$ cat src/rtl/text_writer.sv
// Character-stream front end for the tile screen buffer: consumes ASCII codes, tracks the
// cursor and drives the buffer write port, sweeping one tile per cycle for line/screen clears.
module text_writer #(
  parameter int unsigned H_TILES        = 128,
  parameter int unsigned V_TILES        = 48,
  parameter int unsigned ADDR_COL_WIDTH = 7,
  parameter int unsigned ADDR_ROW_WIDTH = 6,
  parameter int unsigned DATA_WIDTH     = 7
) (
  input  logic                      clk_i,
  input  logic                      rstn_i,
  input  logic                      char_valid_i,
  input  logic [DATA_WIDTH-1:0]     char_i,
  output logic                      char_ready_o,
  input  logic                      clear_i,
  output logic                      busy_o,
  output logic                      wr_en_o,
  output logic [ADDR_COL_WIDTH-1:0] col_w_o,
  output logic [ADDR_ROW_WIDTH-1:0] row_w_o,
  output logic [DATA_WIDTH-1:0]     din_o,
  output logic [ADDR_COL_WIDTH-1:0] cursor_col_o,
  output logic [ADDR_ROW_WIDTH-1:0] cursor_row_o
);

  typedef enum logic [1:0] {StIdle, StClrLine, StClrAll} state_e;

  localparam logic [ADDR_COL_WIDTH-1:0] ColLast = ADDR_COL_WIDTH'(H_TILES - 1);
  localparam logic [ADDR_ROW_WIDTH-1:0] RowLast = ADDR_ROW_WIDTH'(V_TILES - 1);
  localparam logic [ADDR_COL_WIDTH-1:0] ColOne  = ADDR_COL_WIDTH'(1);
  localparam logic [ADDR_ROW_WIDTH-1:0] RowOne  = ADDR_ROW_WIDTH'(1);

  localparam logic [DATA_WIDTH-1:0] ChBs    = DATA_WIDTH'(32'h08);
  localparam logic [DATA_WIDTH-1:0] ChLf    = DATA_WIDTH'(32'h0A);
  localparam logic [DATA_WIDTH-1:0] ChFf    = DATA_WIDTH'(32'h0C);
  localparam logic [DATA_WIDTH-1:0] ChCr    = DATA_WIDTH'(32'h0D);
  localparam logic [DATA_WIDTH-1:0] ChFirst = DATA_WIDTH'(32'h20);
  localparam logic [DATA_WIDTH-1:0] ChLast  = DATA_WIDTH'(32'h7E);

  state_e                    state_q, state_d;
  logic [ADDR_COL_WIDTH-1:0] cur_col_q, cur_col_d;
  logic [ADDR_ROW_WIDTH-1:0] cur_row_q, cur_row_d;
  logic [ADDR_COL_WIDTH-1:0] swp_col_q, swp_col_d;
  logic [ADDR_ROW_WIDTH-1:0] swp_row_q, swp_row_d;
  logic                      wr_en_q, wr_en_d;
  logic [ADDR_COL_WIDTH-1:0] col_w_q, col_w_d;
  logic [ADDR_ROW_WIDTH-1:0] row_w_q, row_w_d;
  logic [DATA_WIDTH-1:0]     din_q, din_d;

  logic                      accept;
  logic                      printable;
  logic                      row_adv;
  logic                      full_clr;
  logic [ADDR_ROW_WIDTH-1:0] row_next;

  assign char_ready_o = (state_q == StIdle) && !clear_i;
  assign accept       = char_valid_i && char_ready_o;
  assign printable    = (char_i >= ChFirst) && (char_i <= ChLast);
  // Explicit wrap: V_TILES need not be a power of two.
  assign row_next     = (cur_row_q == RowLast) ? '0 : cur_row_q + RowOne;

  assign busy_o       = (state_q != StIdle);
  assign wr_en_o      = wr_en_q;
  assign col_w_o      = col_w_q;
  assign row_w_o      = row_w_q;
  assign din_o        = din_q;
  assign cursor_col_o = cur_col_q;
  assign cursor_row_o = cur_row_q;

  always_comb begin
    state_d   = state_q;
    cur_col_d = cur_col_q;
    cur_row_d = cur_row_q;
    swp_col_d = swp_col_q;
    swp_row_d = swp_row_q;
    wr_en_d   = 1'b0;
    col_w_d   = col_w_q;
    row_w_d   = row_w_q;
    din_d     = din_q;
    row_adv   = 1'b0;
    full_clr  = 1'b0;

    unique case (state_q)
      StIdle: begin
        if (clear_i) begin
          full_clr = 1'b1;
        end else if (accept) begin
          if (printable) begin
            wr_en_d = 1'b1;
            col_w_d = cur_col_q;
            row_w_d = cur_row_q;
            din_d   = char_i;
            if (cur_col_q == ColLast) begin
              row_adv = 1'b1;
            end else begin
              cur_col_d = cur_col_q + ColOne;
            end
          end else begin
            case (char_i)
              ChLf: row_adv = 1'b1;
              ChCr: cur_col_d = '0;
              ChBs: begin
                if (cur_col_q != '0) begin
                  cur_col_d = cur_col_q - ColOne;
                  wr_en_d   = 1'b1;
                  col_w_d   = cur_col_q - ColOne;
                  row_w_d   = cur_row_q;
                  din_d     = '0;
                end
              end
              ChFf:    full_clr = 1'b1;
              default: ;
            endcase
          end
        end

        if (row_adv) begin
          cur_col_d = '0;
          cur_row_d = row_next;
          swp_col_d = '0;
          swp_row_d = row_next;
          state_d   = StClrLine;
        end
        if (full_clr) begin
          cur_col_d = '0;
          cur_row_d = '0;
          swp_col_d = '0;
          swp_row_d = '0;
          state_d   = StClrAll;
        end
      end

      StClrLine: begin
        wr_en_d = 1'b1;
        col_w_d = swp_col_q;
        row_w_d = swp_row_q;
        din_d   = '0;
        if (swp_col_q == ColLast) begin
          swp_col_d = '0;
          state_d   = StIdle;
        end else begin
          swp_col_d = swp_col_q + ColOne;
        end
      end

      StClrAll: begin
        wr_en_d = 1'b1;
        col_w_d = swp_col_q;
        row_w_d = swp_row_q;
        din_d   = '0;
        if (swp_col_q == ColLast) begin
          swp_col_d = '0;
          if (swp_row_q == RowLast) begin
            swp_row_d = '0;
            state_d   = StIdle;
          end else begin
            swp_row_d = swp_row_q + RowOne;
          end
        end else begin
          swp_col_d = swp_col_q + ColOne;
        end
      end

      default: state_d = StIdle;
    endcase
  end

  always_ff @(posedge clk_i or negedge rstn_i) begin
    if (!rstn_i) begin
      state_q   <= StIdle;
      cur_col_q <= '0;
      cur_row_q <= '0;
      swp_col_q <= '0;
      swp_row_q <= '0;
      wr_en_q   <= 1'b0;
      col_w_q   <= '0;
      row_w_q   <= '0;
      din_q     <= '0;
    end else begin
      state_q   <= state_d;
      cur_col_q <= cur_col_d;
      cur_row_q <= cur_row_d;
      swp_col_q <= swp_col_d;
      swp_row_q <= swp_row_d;
      wr_en_q   <= wr_en_d;
      col_w_q   <= col_w_d;
      row_w_q   <= row_w_d;
      din_q     <= din_d;
    end
  end

endmodule
$ cat config.mk
export PLATFORM = asap7
export DESIGN_NAME = text_writer
export DESIGN_NICKNAME = d
export VERILOG_FILES = /design/src/rtl/text_writer.sv
export SDC_FILE = /design/constraint.sdc
export NUM_CORES = 1
export LEC_CHECK = 0
export BUFFER_PORTS_ARGS = -buffer_cell BUFx4_ASAP7_75t_R
export CELL_PAD_IN_SITES_DETAIL_PLACEMENT = 1
export CELL_PAD_IN_SITES_GLOBAL_PLACEMENT = 1
export CORE_UTILIZATION = 45
export CORNER = TC
export DETAILED_ROUTE_END_ITERATION = 8
export PLACE_DENSITY_LB_ADDON = 0.1
export SYNTH_ARGS = -nofsm -noshare
export SYNTH_HDL_FRONTEND = slang
export SYNTH_SLANG_ARGS = --single-unit
$ cat constraint.sdc
# times in ps, capacitances in fF
create_clock -name clk_i -period 490 [get_ports clk_i]
set_input_delay 122.5 -clock clk_i [delete_from_list [all_inputs] [get_ports clk_i]]
set_output_delay 122.5 -clock clk_i [all_outputs]
set_load 5 [all_outputs]
; Yosys cells after proc, flatten, opt, wreduce, memory -nomap -nowiden
; Cells that the tools add are included.
[word_totals]
reg_bits = 49
inputBits = 11
out_inout_bits = 36
word_cells = 114
[classes]
n_addsub = 5
order_cmp = 2
eq_ne = 21
muxes = 58
reduce_logical = 19
[op_table]
columns = op, count
row1 = 7-bit two-way mux, 19
row2 = 6-bit two-way mux, 10
row3 = 7-bit one-hot mux with 2 select lines, 4
row4 = 7-bit by 4-bit == test with 1-bit output (second input constant), 4
row5 = 6-bit one-hot mux with 2 select lines, 2
row6 = 1-bit two-way mux, 16
row7 = 7-bit by 1-bit adder with 7-bit output (second input constant), 2
row8 = 7-bit == test (second input constant), 2
row9 = 6-bit by 1-bit adder with 6-bit output (second input constant), 2
row10 = 6-bit == test (second input constant), 2
row11 = 2-bit two-way mux, 5
row12 = 2-bit inequality test (second input constant), 5
row13 = 2-bit nonzero test, 4
row14 = 7-bit by 6-bit >= comparator with 1-bit output (second input constant), 1
row15 = 7-bit less-or-equal comparator (second input constant), 1
row16 = 7-bit nonzero test, 1
row17 = 7-bit by 1-bit subtractor with 7-bit output (second input constant), 1
row18 = 3-bit by 1-bit inequality test with 1-bit output (second input constant), 2
row19 = 3-bit by 2-bit inequality test with 1-bit output (second input constant), 2
row20 = 2-bit one-hot mux with 3 select lines, 1
row21 = 6-bit AND reduction, 1
row22 = 5-bit inequality test (second input constant), 1
row23 = 5-bit AND reduction, 1
row24 = 5-bit nonzero test, 1
row25 = 12 further kinds, 15

; Longest topological paths before layout
; Gate-level depths: netlist (run 1).
[depth]
ltp_word = 9
mapped_depth = 9
mapped_depth_nobuf = 7

; Worst setup path after synthesis (run 1)
; OpenSTA, ideal clock, no wires.
[synth_path]
path_kind = input-to-reg
startpoint = in char_i[4]
endpoint = reg cur_col_q[4], in the netlist cursor_col_o[4]
setup_time_ps = 25.9
arrival_ps = 376.2
t_required_ps = 464.1
setup_slack_ps = 87.9
stages = 8
n_path_buf = 2
cell_sequence = OR4x1 OR3x1 BUFx2 OA211x2 OA211x2 BUFx6f OR5x1 OAI21x1
[synth_between]
elab_chain_len = 8
word_cells_on_any_way = 29
cone_classes = order compare: 2 / eq/ne: 7 / mux: 16 / reduce/logical: 4
[synth_lines]
columns = element, line
row1 = from (decl), 13  ; input logic [DATA_WIDTH-1:0] char_i,
row2 = 7-bit by 6-bit >= comparator with 1-bit output (tied with other cells), 57  ; assign printable = (char_i >= ChFirst) && (char_i <= ChLast);
row3 = 1-bit logical AND or 1-bit two-way mux (tied branches), "57, 98"
row4 = 1-bit two-way mux, 87  ; if (printable) begin
row5 = 1-bit two-way mux, 86  ; end else if (accept) begin
row6 = 1-bit two-way mux, 84  ; if (clear_i) begin
row7 = 1-bit two-way mux, 82  ; unique case (state_q)
row8 = 5-bit inequality test (no line) (tied with other cells), --
row9 = 6-bit AND reduction (no line) or 7-bit two-way mux (tied branches), --
row10 = to (signal assigned), 180  ; cur_col_q <= cur_col_d;
row11 = to (decl), 40  ; logic [ADDR_COL_WIDTH-1:0] cur_col_q, cur_col_d;
; Several ways; a longest one is shown, not always the timed one. The select of a mux whose other input is x is not followed.
; A chain may end at the register's enable or synchronous reset.

; Final worst setup path (run 1)
[layout_path]
startpoint = reg state_q[0]
endpoint = out busy_o
[layout_between]
elab_chain_len = 1
[layout_lines]
columns = element, line
row1 = from (decl), 39  ; state_e state_q, state_d;
row2 = from (signal assigned), 169  ; state_q <= StIdle;
row3 = from (signal assigned), 179  ; state_q <= state_d;
row4 = 2-bit nonzero test, 61  ; assign busy_o = (state_q != StIdle);
row5 = to (decl), 16  ; output logic busy_o,
; No other way between the ends.

==> results.json, run 1 <==
{
  "grt_usage_pct": 8.932,
  "postCtsSetupBuffers": 0,
  "drv_slew": 0,
  "cts.path.max_buffers": 2,
  "synthTopCellsByArea": "DFFASRHQNx1 (39%), AO21x1 (6.4%), INVx1 (5.0%)",
  "placed_area_sq_um": 55.43,
  "die_w_microns": 12.28,
  "fin_crit_ps": 434.9,
  "max_slew_margin_pct": 61.35,
  "synth_area_per_cell_sq_um": 0.1317,
  "clock_sinks": 49,
  "clk_pin_slew_ps": 46,
  "hold_viol": 0,
  "dr_wl_m4_microns": 96,
  "grt_max_degree": 50,
  "postRouteAntennaNets": 0,
  "synth_top_area_share_pct": 39.06,
  "drive_gt1_share_pct": 28.73,
  "vias": 3733,
  "insertion_delay_ps": 60,
  "synth_seq_cells": 49,
  "num_rows": 37,
  "ios": 47,
  "antenna_cells": 0,
  "crit_fanout": 25,
  "nets": 459,
  "gr-total-overflow": 0,
  "yosysTopAreaCell": "DFFASRHQNx1",
  "finClkSkew_ps": 6.171,
  "async_flop_share_pct": 100.0,
  "cp.required_ps": 368,
  "fillers": 760,
  "start_kind": "flop",
  "fin_setup_tns_ps": 0,
  "synth_warnings": 1,
  "port_buffers": 46,
  "drt_pass1_iterations": 4,
  "synthCells": 361,
  "gp_congestion": 0.5336,
  "crit_type": "flop to output port",
  "grt_pass1_wl_microns": 1746,
  "grt_setup_unrepaired": "no",
  "maxCapViolCount": 0,
  "syn_to_final_growth_pct": 18.06,
  "drt_iter0_drc": 112,
  "wl_per_cell_microns": 2.065,
  "cts_made_buffers": 5,
  "fin_area_sq_um": 56.15,
  "remaining_drc_errors": 0,
  "wl_m2_microns": 408,
  "seq_area_frac_synth_pct": 39.06,
  "worst_pin_slew_ps": 123.7,
  "min_path_type": "flop to flop",
  "ir_drop_mv": 2.388,
  "power.density_mw_per_mm2": 6026,
  "p_leak_nw": 42.41,
  "fin_crit_sh_pct": 88.76,
  "worstSetupEndpointType": "output port",
  "cts_tree": "done",
  "vias_per_cell": 7.138,
  "fp.dieH_microns": 12.28,
  "grt_pass1_vias": 3545,
  "start_util_pct": 46.65,
  "max_freq_mhz": 2299,
  "synth_area_sq_um": 47.56,
  "routed_wl_microns": 1080,
  "dp.cells": 515,
  "holdBufCountCts": 0,
  "hpwlAfterDp_microns": 789.1,
  "wl_m3_microns": 546,
  "arrival_ps": 312,
  "die_area_sq_um": 150.8,
  "clockRootBuffer": "BUFx2",
  "yosys.cell_types.count": 33,
  "status": "completed",
  "fin_util_pct": 55.07,
  "fp.coreArea_sq_um": 102.0,
  "final_cells": 523,
  "setup_viol_count_final": 0,
  "htreeDepth": 2,
  "synth_ff_type": "DFFASRHQNx1",
  "cts_resized": 0,
  "worst_hold_slack_ps": 55.93
}
[stage by stage]
step | setup WS (ps) | power (W)
4_1_cts | 54.85 | 0.0003401
6_report | 55.10 | 0.0003383
3_3_place_gp | 53.97 | 0.0002787
5_1_grt | 41.29 | 0.0003511
2_1_floorplan | 87.91 | 0.0002467
3_5_place_dp | 51.77 | 0.0002807
[cell type report]
| class | count | area, sq um | share of cell area [%] |
|---|---|---|---|
| clock inverter | 2 | 0.1458 | 0.2597 |
| inverter | 54 | 2.362 | 4.207 |
| timing repair buffer | 53 | 5.307 | 9.452 |
| multi-input combinational | 236 | 24.89 | 44.33 |
| sequential | 49 | 18.57 | 33.08 |
| clock buffer | 6 | 0.5686 | 1.013 |
| tap | 74 | 2.158 | 3.843 |
| tie | 49 | 2.143 | 3.817 |
[flip-flops by register name, summed over array words and instances, names as in the netlist]
register      cells
col_w_o           7
cursor_col_o      7
cursor_row_o      6
din_o             7
row_w_o           6
state_q           2
swp_col_q         7
swp_row_q         6
wr_en_o           1
[worst max-delay path, stage by stage (launching register included)]
cell and delay, ps:
DFFASRHQNx1 69, AND2x2 49, INVx1 33, BUFx3 51, BUFx4 46
[placed cells by master (no fill, tap or decap), types with 4 or more instances in the layout]
| cell | instances |
|---|---|
| INVx1 | 54 |
| DFFASRHQNx1 | 49 |
| TIEHIx1 | 49 |
| BUFx4 | 46 |
| AO21x1 | 35 |
| NAND2x1 | 20 |
| OA211x2 | 19 |
| OR3x1 | 18 |
| OA21x2 | 16 |
| AOI21x1 | 15 |
| NOR2x1 | 13 |
| AND2x2 | 12 |
| OAI21x1 | 12 |
| AND3x1 | 11 |
| OR4x1 | 9 |
| AO32x1 | 9 |
| OR2x2 | 8 |
| XNOR2x2 | 7 |
| BUFx3 | 7 |
| OAI22x1 | 6 |
| BUFx2 | 5 |
| AND4x1 | 4 |
[power breakdown]
part / switching [W] / total, W / internal (W) / leakage [nW]
Clock: 0.0000404 / 0.0000611 / 0.0000207 / 0.801
Sequential: 0.0000256 / 0.000142 / 0.000116 / 8.04
Combinational: 0.0000686 / 0.000135 / 0.0000666 / 33.6
[path summary, 6_finish.rpt]
check / from / to / slack (ps) / depth (start not counted)
worst max-delay path: state_q[0] / busy_o / 55 / 4
worst min-delay path: col_w_o[4] / col_w_o[4] / 56 / 1
worst max register to register: cursor_col_o[3] / cursor_col_o[4] / 85 / 6
worst min register to register: col_w_o[4] / col_w_o[4] / 56 / 1
max in group asynchronous: rstn_i / cursor_row_o[5] / 379 / 1
min in group asynchronous: rstn_i / cursor_col_o[1] / 77 / 1
[kinds of logic (layout without fill, tap and decap cells)]
| group | count (synthesis) | in the layout | synth area share [%] |
|---|---|---|---|
| compound gates | 124 | 124 | 29.12 |
| xor+xnor | 9 | 9 | 3.035 |
| buf+inv | 75 | 115 | 8.522 |
| flops | 49 | 49 | 39.06 |
| other cells | 1 | 49 | 0.09197 |
| simple gates | 103 | 103 | 20.17 |
[cells in the mapped netlist (all sizes together) (7+ instances only)]
cell,count
AND2,12
AND3,11
AO21,35
AO32,9
AOI21,15
BUF,21
DFFASRHQN,49
INV,54
NAND2,20
NOR2,14
OA21,16
OA211,19
OAI21,12
OR2,8
OR3,18
OR4,9
XNOR2,7
[metal layers]
| metal | global-route usage, % | vias to the layer above | part of all wire, % |
|---|---|---|---|
| M2 | 20.70 | 2102 | 38 |
| M3 | 18.14 | 210 | 51 |
| M4 | 2.473 | 33 | 8.9 |
| M7 | 0 | - | 0 |
| M6 | 0 | 0 | 0 |
| M5 | 2.309 | 0 | 2.7 |
| M1 | - | 1388 | - |
Note: power is estimated with default switching activity, not from simulation.
==> inputs of run 2 (changes only) <==
--- a/config.mk
+++ b/config.mk
@@ -8,7 +8,7 @@
 export BUFFER_PORTS_ARGS = -buffer_cell BUFx4_ASAP7_75t_R
 export CELL_PAD_IN_SITES_DETAIL_PLACEMENT = 1
 export CELL_PAD_IN_SITES_GLOBAL_PLACEMENT = 1
-export CORE_UTILIZATION = 45
+export CORE_UTILIZATION = 42
 export CORNER = TC
 export DETAILED_ROUTE_END_ITERATION = 8
 export PLACE_DENSITY_LB_ADDON = 0.1
==> constraint.sdc (replaced) <==
# times in ps, capacitances in fF
create_clock -name clk_i -period 370 [get_ports clk_i]
set_input_delay 92.5 -clock clk_i [delete_from_list [all_inputs] [get_ports clk_i]]
set_output_delay 92.5 -clock clk_i [all_outputs]
set_load 5 [all_outputs]
==> run 2 against run 1 <==
Compared with the run above:
- final cell count grew 5.0%
- largest power group is now combinational cells
- register-to-register slack lost 59 ps
- critical endpoint unchanged
- critical path type unchanged
- largest cell class unchanged
- first-iteration DRC count shrank 14%
- clock skew grew 1.6 ps
- hold slack lost 6.2 ps
- sequential cell count is the same
- critical path depth is the same
==> results.json, run 2 (synthesized netlist as in run 1, its figures left out) <==
{
  "p_sw_w": 0.0001745,
  "cp.required_ps": 278,
  "fp.coreArea_sq_um": 111.5,
  "vias_per_cell": 7.013,
  "postCtsSetupBuffers": 0,
  "hpwlAfterDp_microns": 828.7,
  "p_int_w": 0.0002852,
  "start_kind": "flop",
  "hold_viol": 0,
  "power_w": 0.0004597,
  "grt_max_degree": 50,
  "ir_drop_mv": 3.599,
  "cts_tree": "done",
  "p_sw_share_pct": 37.95,
  "die_area_sq_um": 159.8,
  "cts_made_buffers": 5,
  "fin_area_sq_um": 58.61,
  "routed_wl_microns": 1100,
  "slowest_stage": "DFFASRHQNx1",
  "seq_power_share_pct": 40.0,
  "setup_ws_ps": 13.16,
  "clk_pin_slew_ps": 46,
  "num_rows": 39,
  "cts.path.max_buffers": 2,
  "drt_pass1_iterations": 4,
  "comb_power_share_pct": 40.6,
  "start_util_pct": 42.67,
  "power.density_mw_per_mm2": 7843,
  "cp_num_buf_inv": 3,
  "min_path_type": "input pin to async pin",
  "gp_congestion": 0.5403,
  "fin_crit_ps": 356.8,
  "grt_usage_pct": 8.530,
  "status": "completed",
  "clock_sinks": 49,
  "cp_slowest_stage_delay_ps": 71,
  "max_freq_mhz": 2802,
  "clockRootBuffer": "BUFx2",
  "drive_gt1_share_pct": 32.06,
  "htreeDepth": 2,
  "crit_fanout": 25,
  "placed_area_sq_um": 57.71,
  "maxCapViolCount": 0,
  "setup_viol_count_final": 0,
  "vias": 3850,
  "fin_setup_tns_ps": 0,
  "worstSetupEndpointType": "output port",
  "grt_pass1_vias": 3735,
  "syn_to_final_growth_pct": 23.24,
  "grt_setup_unrepaired": "no",
  "port_buffers": 46,
  "max_slew_margin_pct": 61.49,
  "finClkSkew_ps": 7.759,
  "die_w_microns": 12.64,
  "drt_iter0_drc": 96,
  "wl_per_cell_microns": 2.004,
  "p_clk_share_pct": 19.4,
  "remaining_drc_errors": 0,
  "p_leak_nw": 47.19,
  "gr-total-overflow": 0,
  "insertion_delay_ps": 60,
  "grt_pass1_wl_microns": 1800,
  "fp.dieH_microns": 12.64,
  "fin_crit_sh_pct": 96.44,
  "nets": 481,
  "dp_slack_ps": 0.7112,
  "crit_type": "flop to output port",
  "ios": 47,
  "antenna_cells": 0,
  "cp_top_family": "buffers and inverters",
  "arrival_ps": 264,
  "postRouteAntennaNets": 0,
  "path_cells": "AND2x2, INVx1, BUFx6f, BUFx4",
  "drv_slew": 0,
  "final_cell_mix": "INVx1 (54), DFFASRHQNx1 (49), TIEHIx1 (49)",
  "worst_pin_slew_ps": 123.2,
  "final_common_cell": "INVx1"
}
-- run 2: cell type report --
class / instances / area [sq um]
clock buffer: 8 / 0.8456
fill: 802 / 52.84
inverter: 54 / 2.362
multi-input combinational: 236 / 24.89
sequential: 49 / 18.57
tap: 78 / 2.274
tie: 49 / 2.143
timing repair buffer: 75 / 7.523
-- run 2: final timing paths --
| check | startpoint | end | slack [ps] | cells past startpoint |
|---|---|---|---|---|
| max in group asynchronous | rstn_i | cursor_col_o[0] | 286 | 1 |
| hold reg to reg | col_w_o[1] | col_w_o[1] | 56 | 1 |
| hold / removal | rstn_i | row_w_o[3] | 50 | 1 |
| setup reg to reg | cursor_col_o[0] | cursor_row_o[0] | 26 | 6 |
| min in group clk_i | col_w_o[1] | col_w_o[1] | 56 | 1 |
| setup / recovery | state_q[1] | busy_o | 13 | 4 |
-- run 2: through the flow --
stage	hold slack, ps	utilization (%)	std cells
detailed placement	58.28	51.78	541
finish	49.71	52.59	549
CTS	49.71	52.56	549
floorplan	56.03	-	409
global route	48.68	52.59	549
global placement	58.20	51.78	541
-- run 2: what timing repair did --
action	4_1_cts	5_1_grt
resized for setup	1	2
gates cloned	0	0
setup endpoints to repair	1	1
hold buffers	0	0
-- run 2: metal layers --
layer	wire length, microns	GRT usage [%]
M2	414	19.06
M3	591	18.53
M4	67	1.825
M5	26	1.962
M6	0	0
M7	0	0
-- run 2: power groups by stage --
stage	clock network [W]	logic [W]	registers [W]
after global routing	0.0000949	0.000196	0.000187
final	0.0000891	0.000186	0.000184
after detailed placement	0	0.000187	0.000189
after global placement	0	0.000186	0.000188
after floorplan	0	0.000144	0.000183
after CTS	0.0000915	0.000188	0.000184
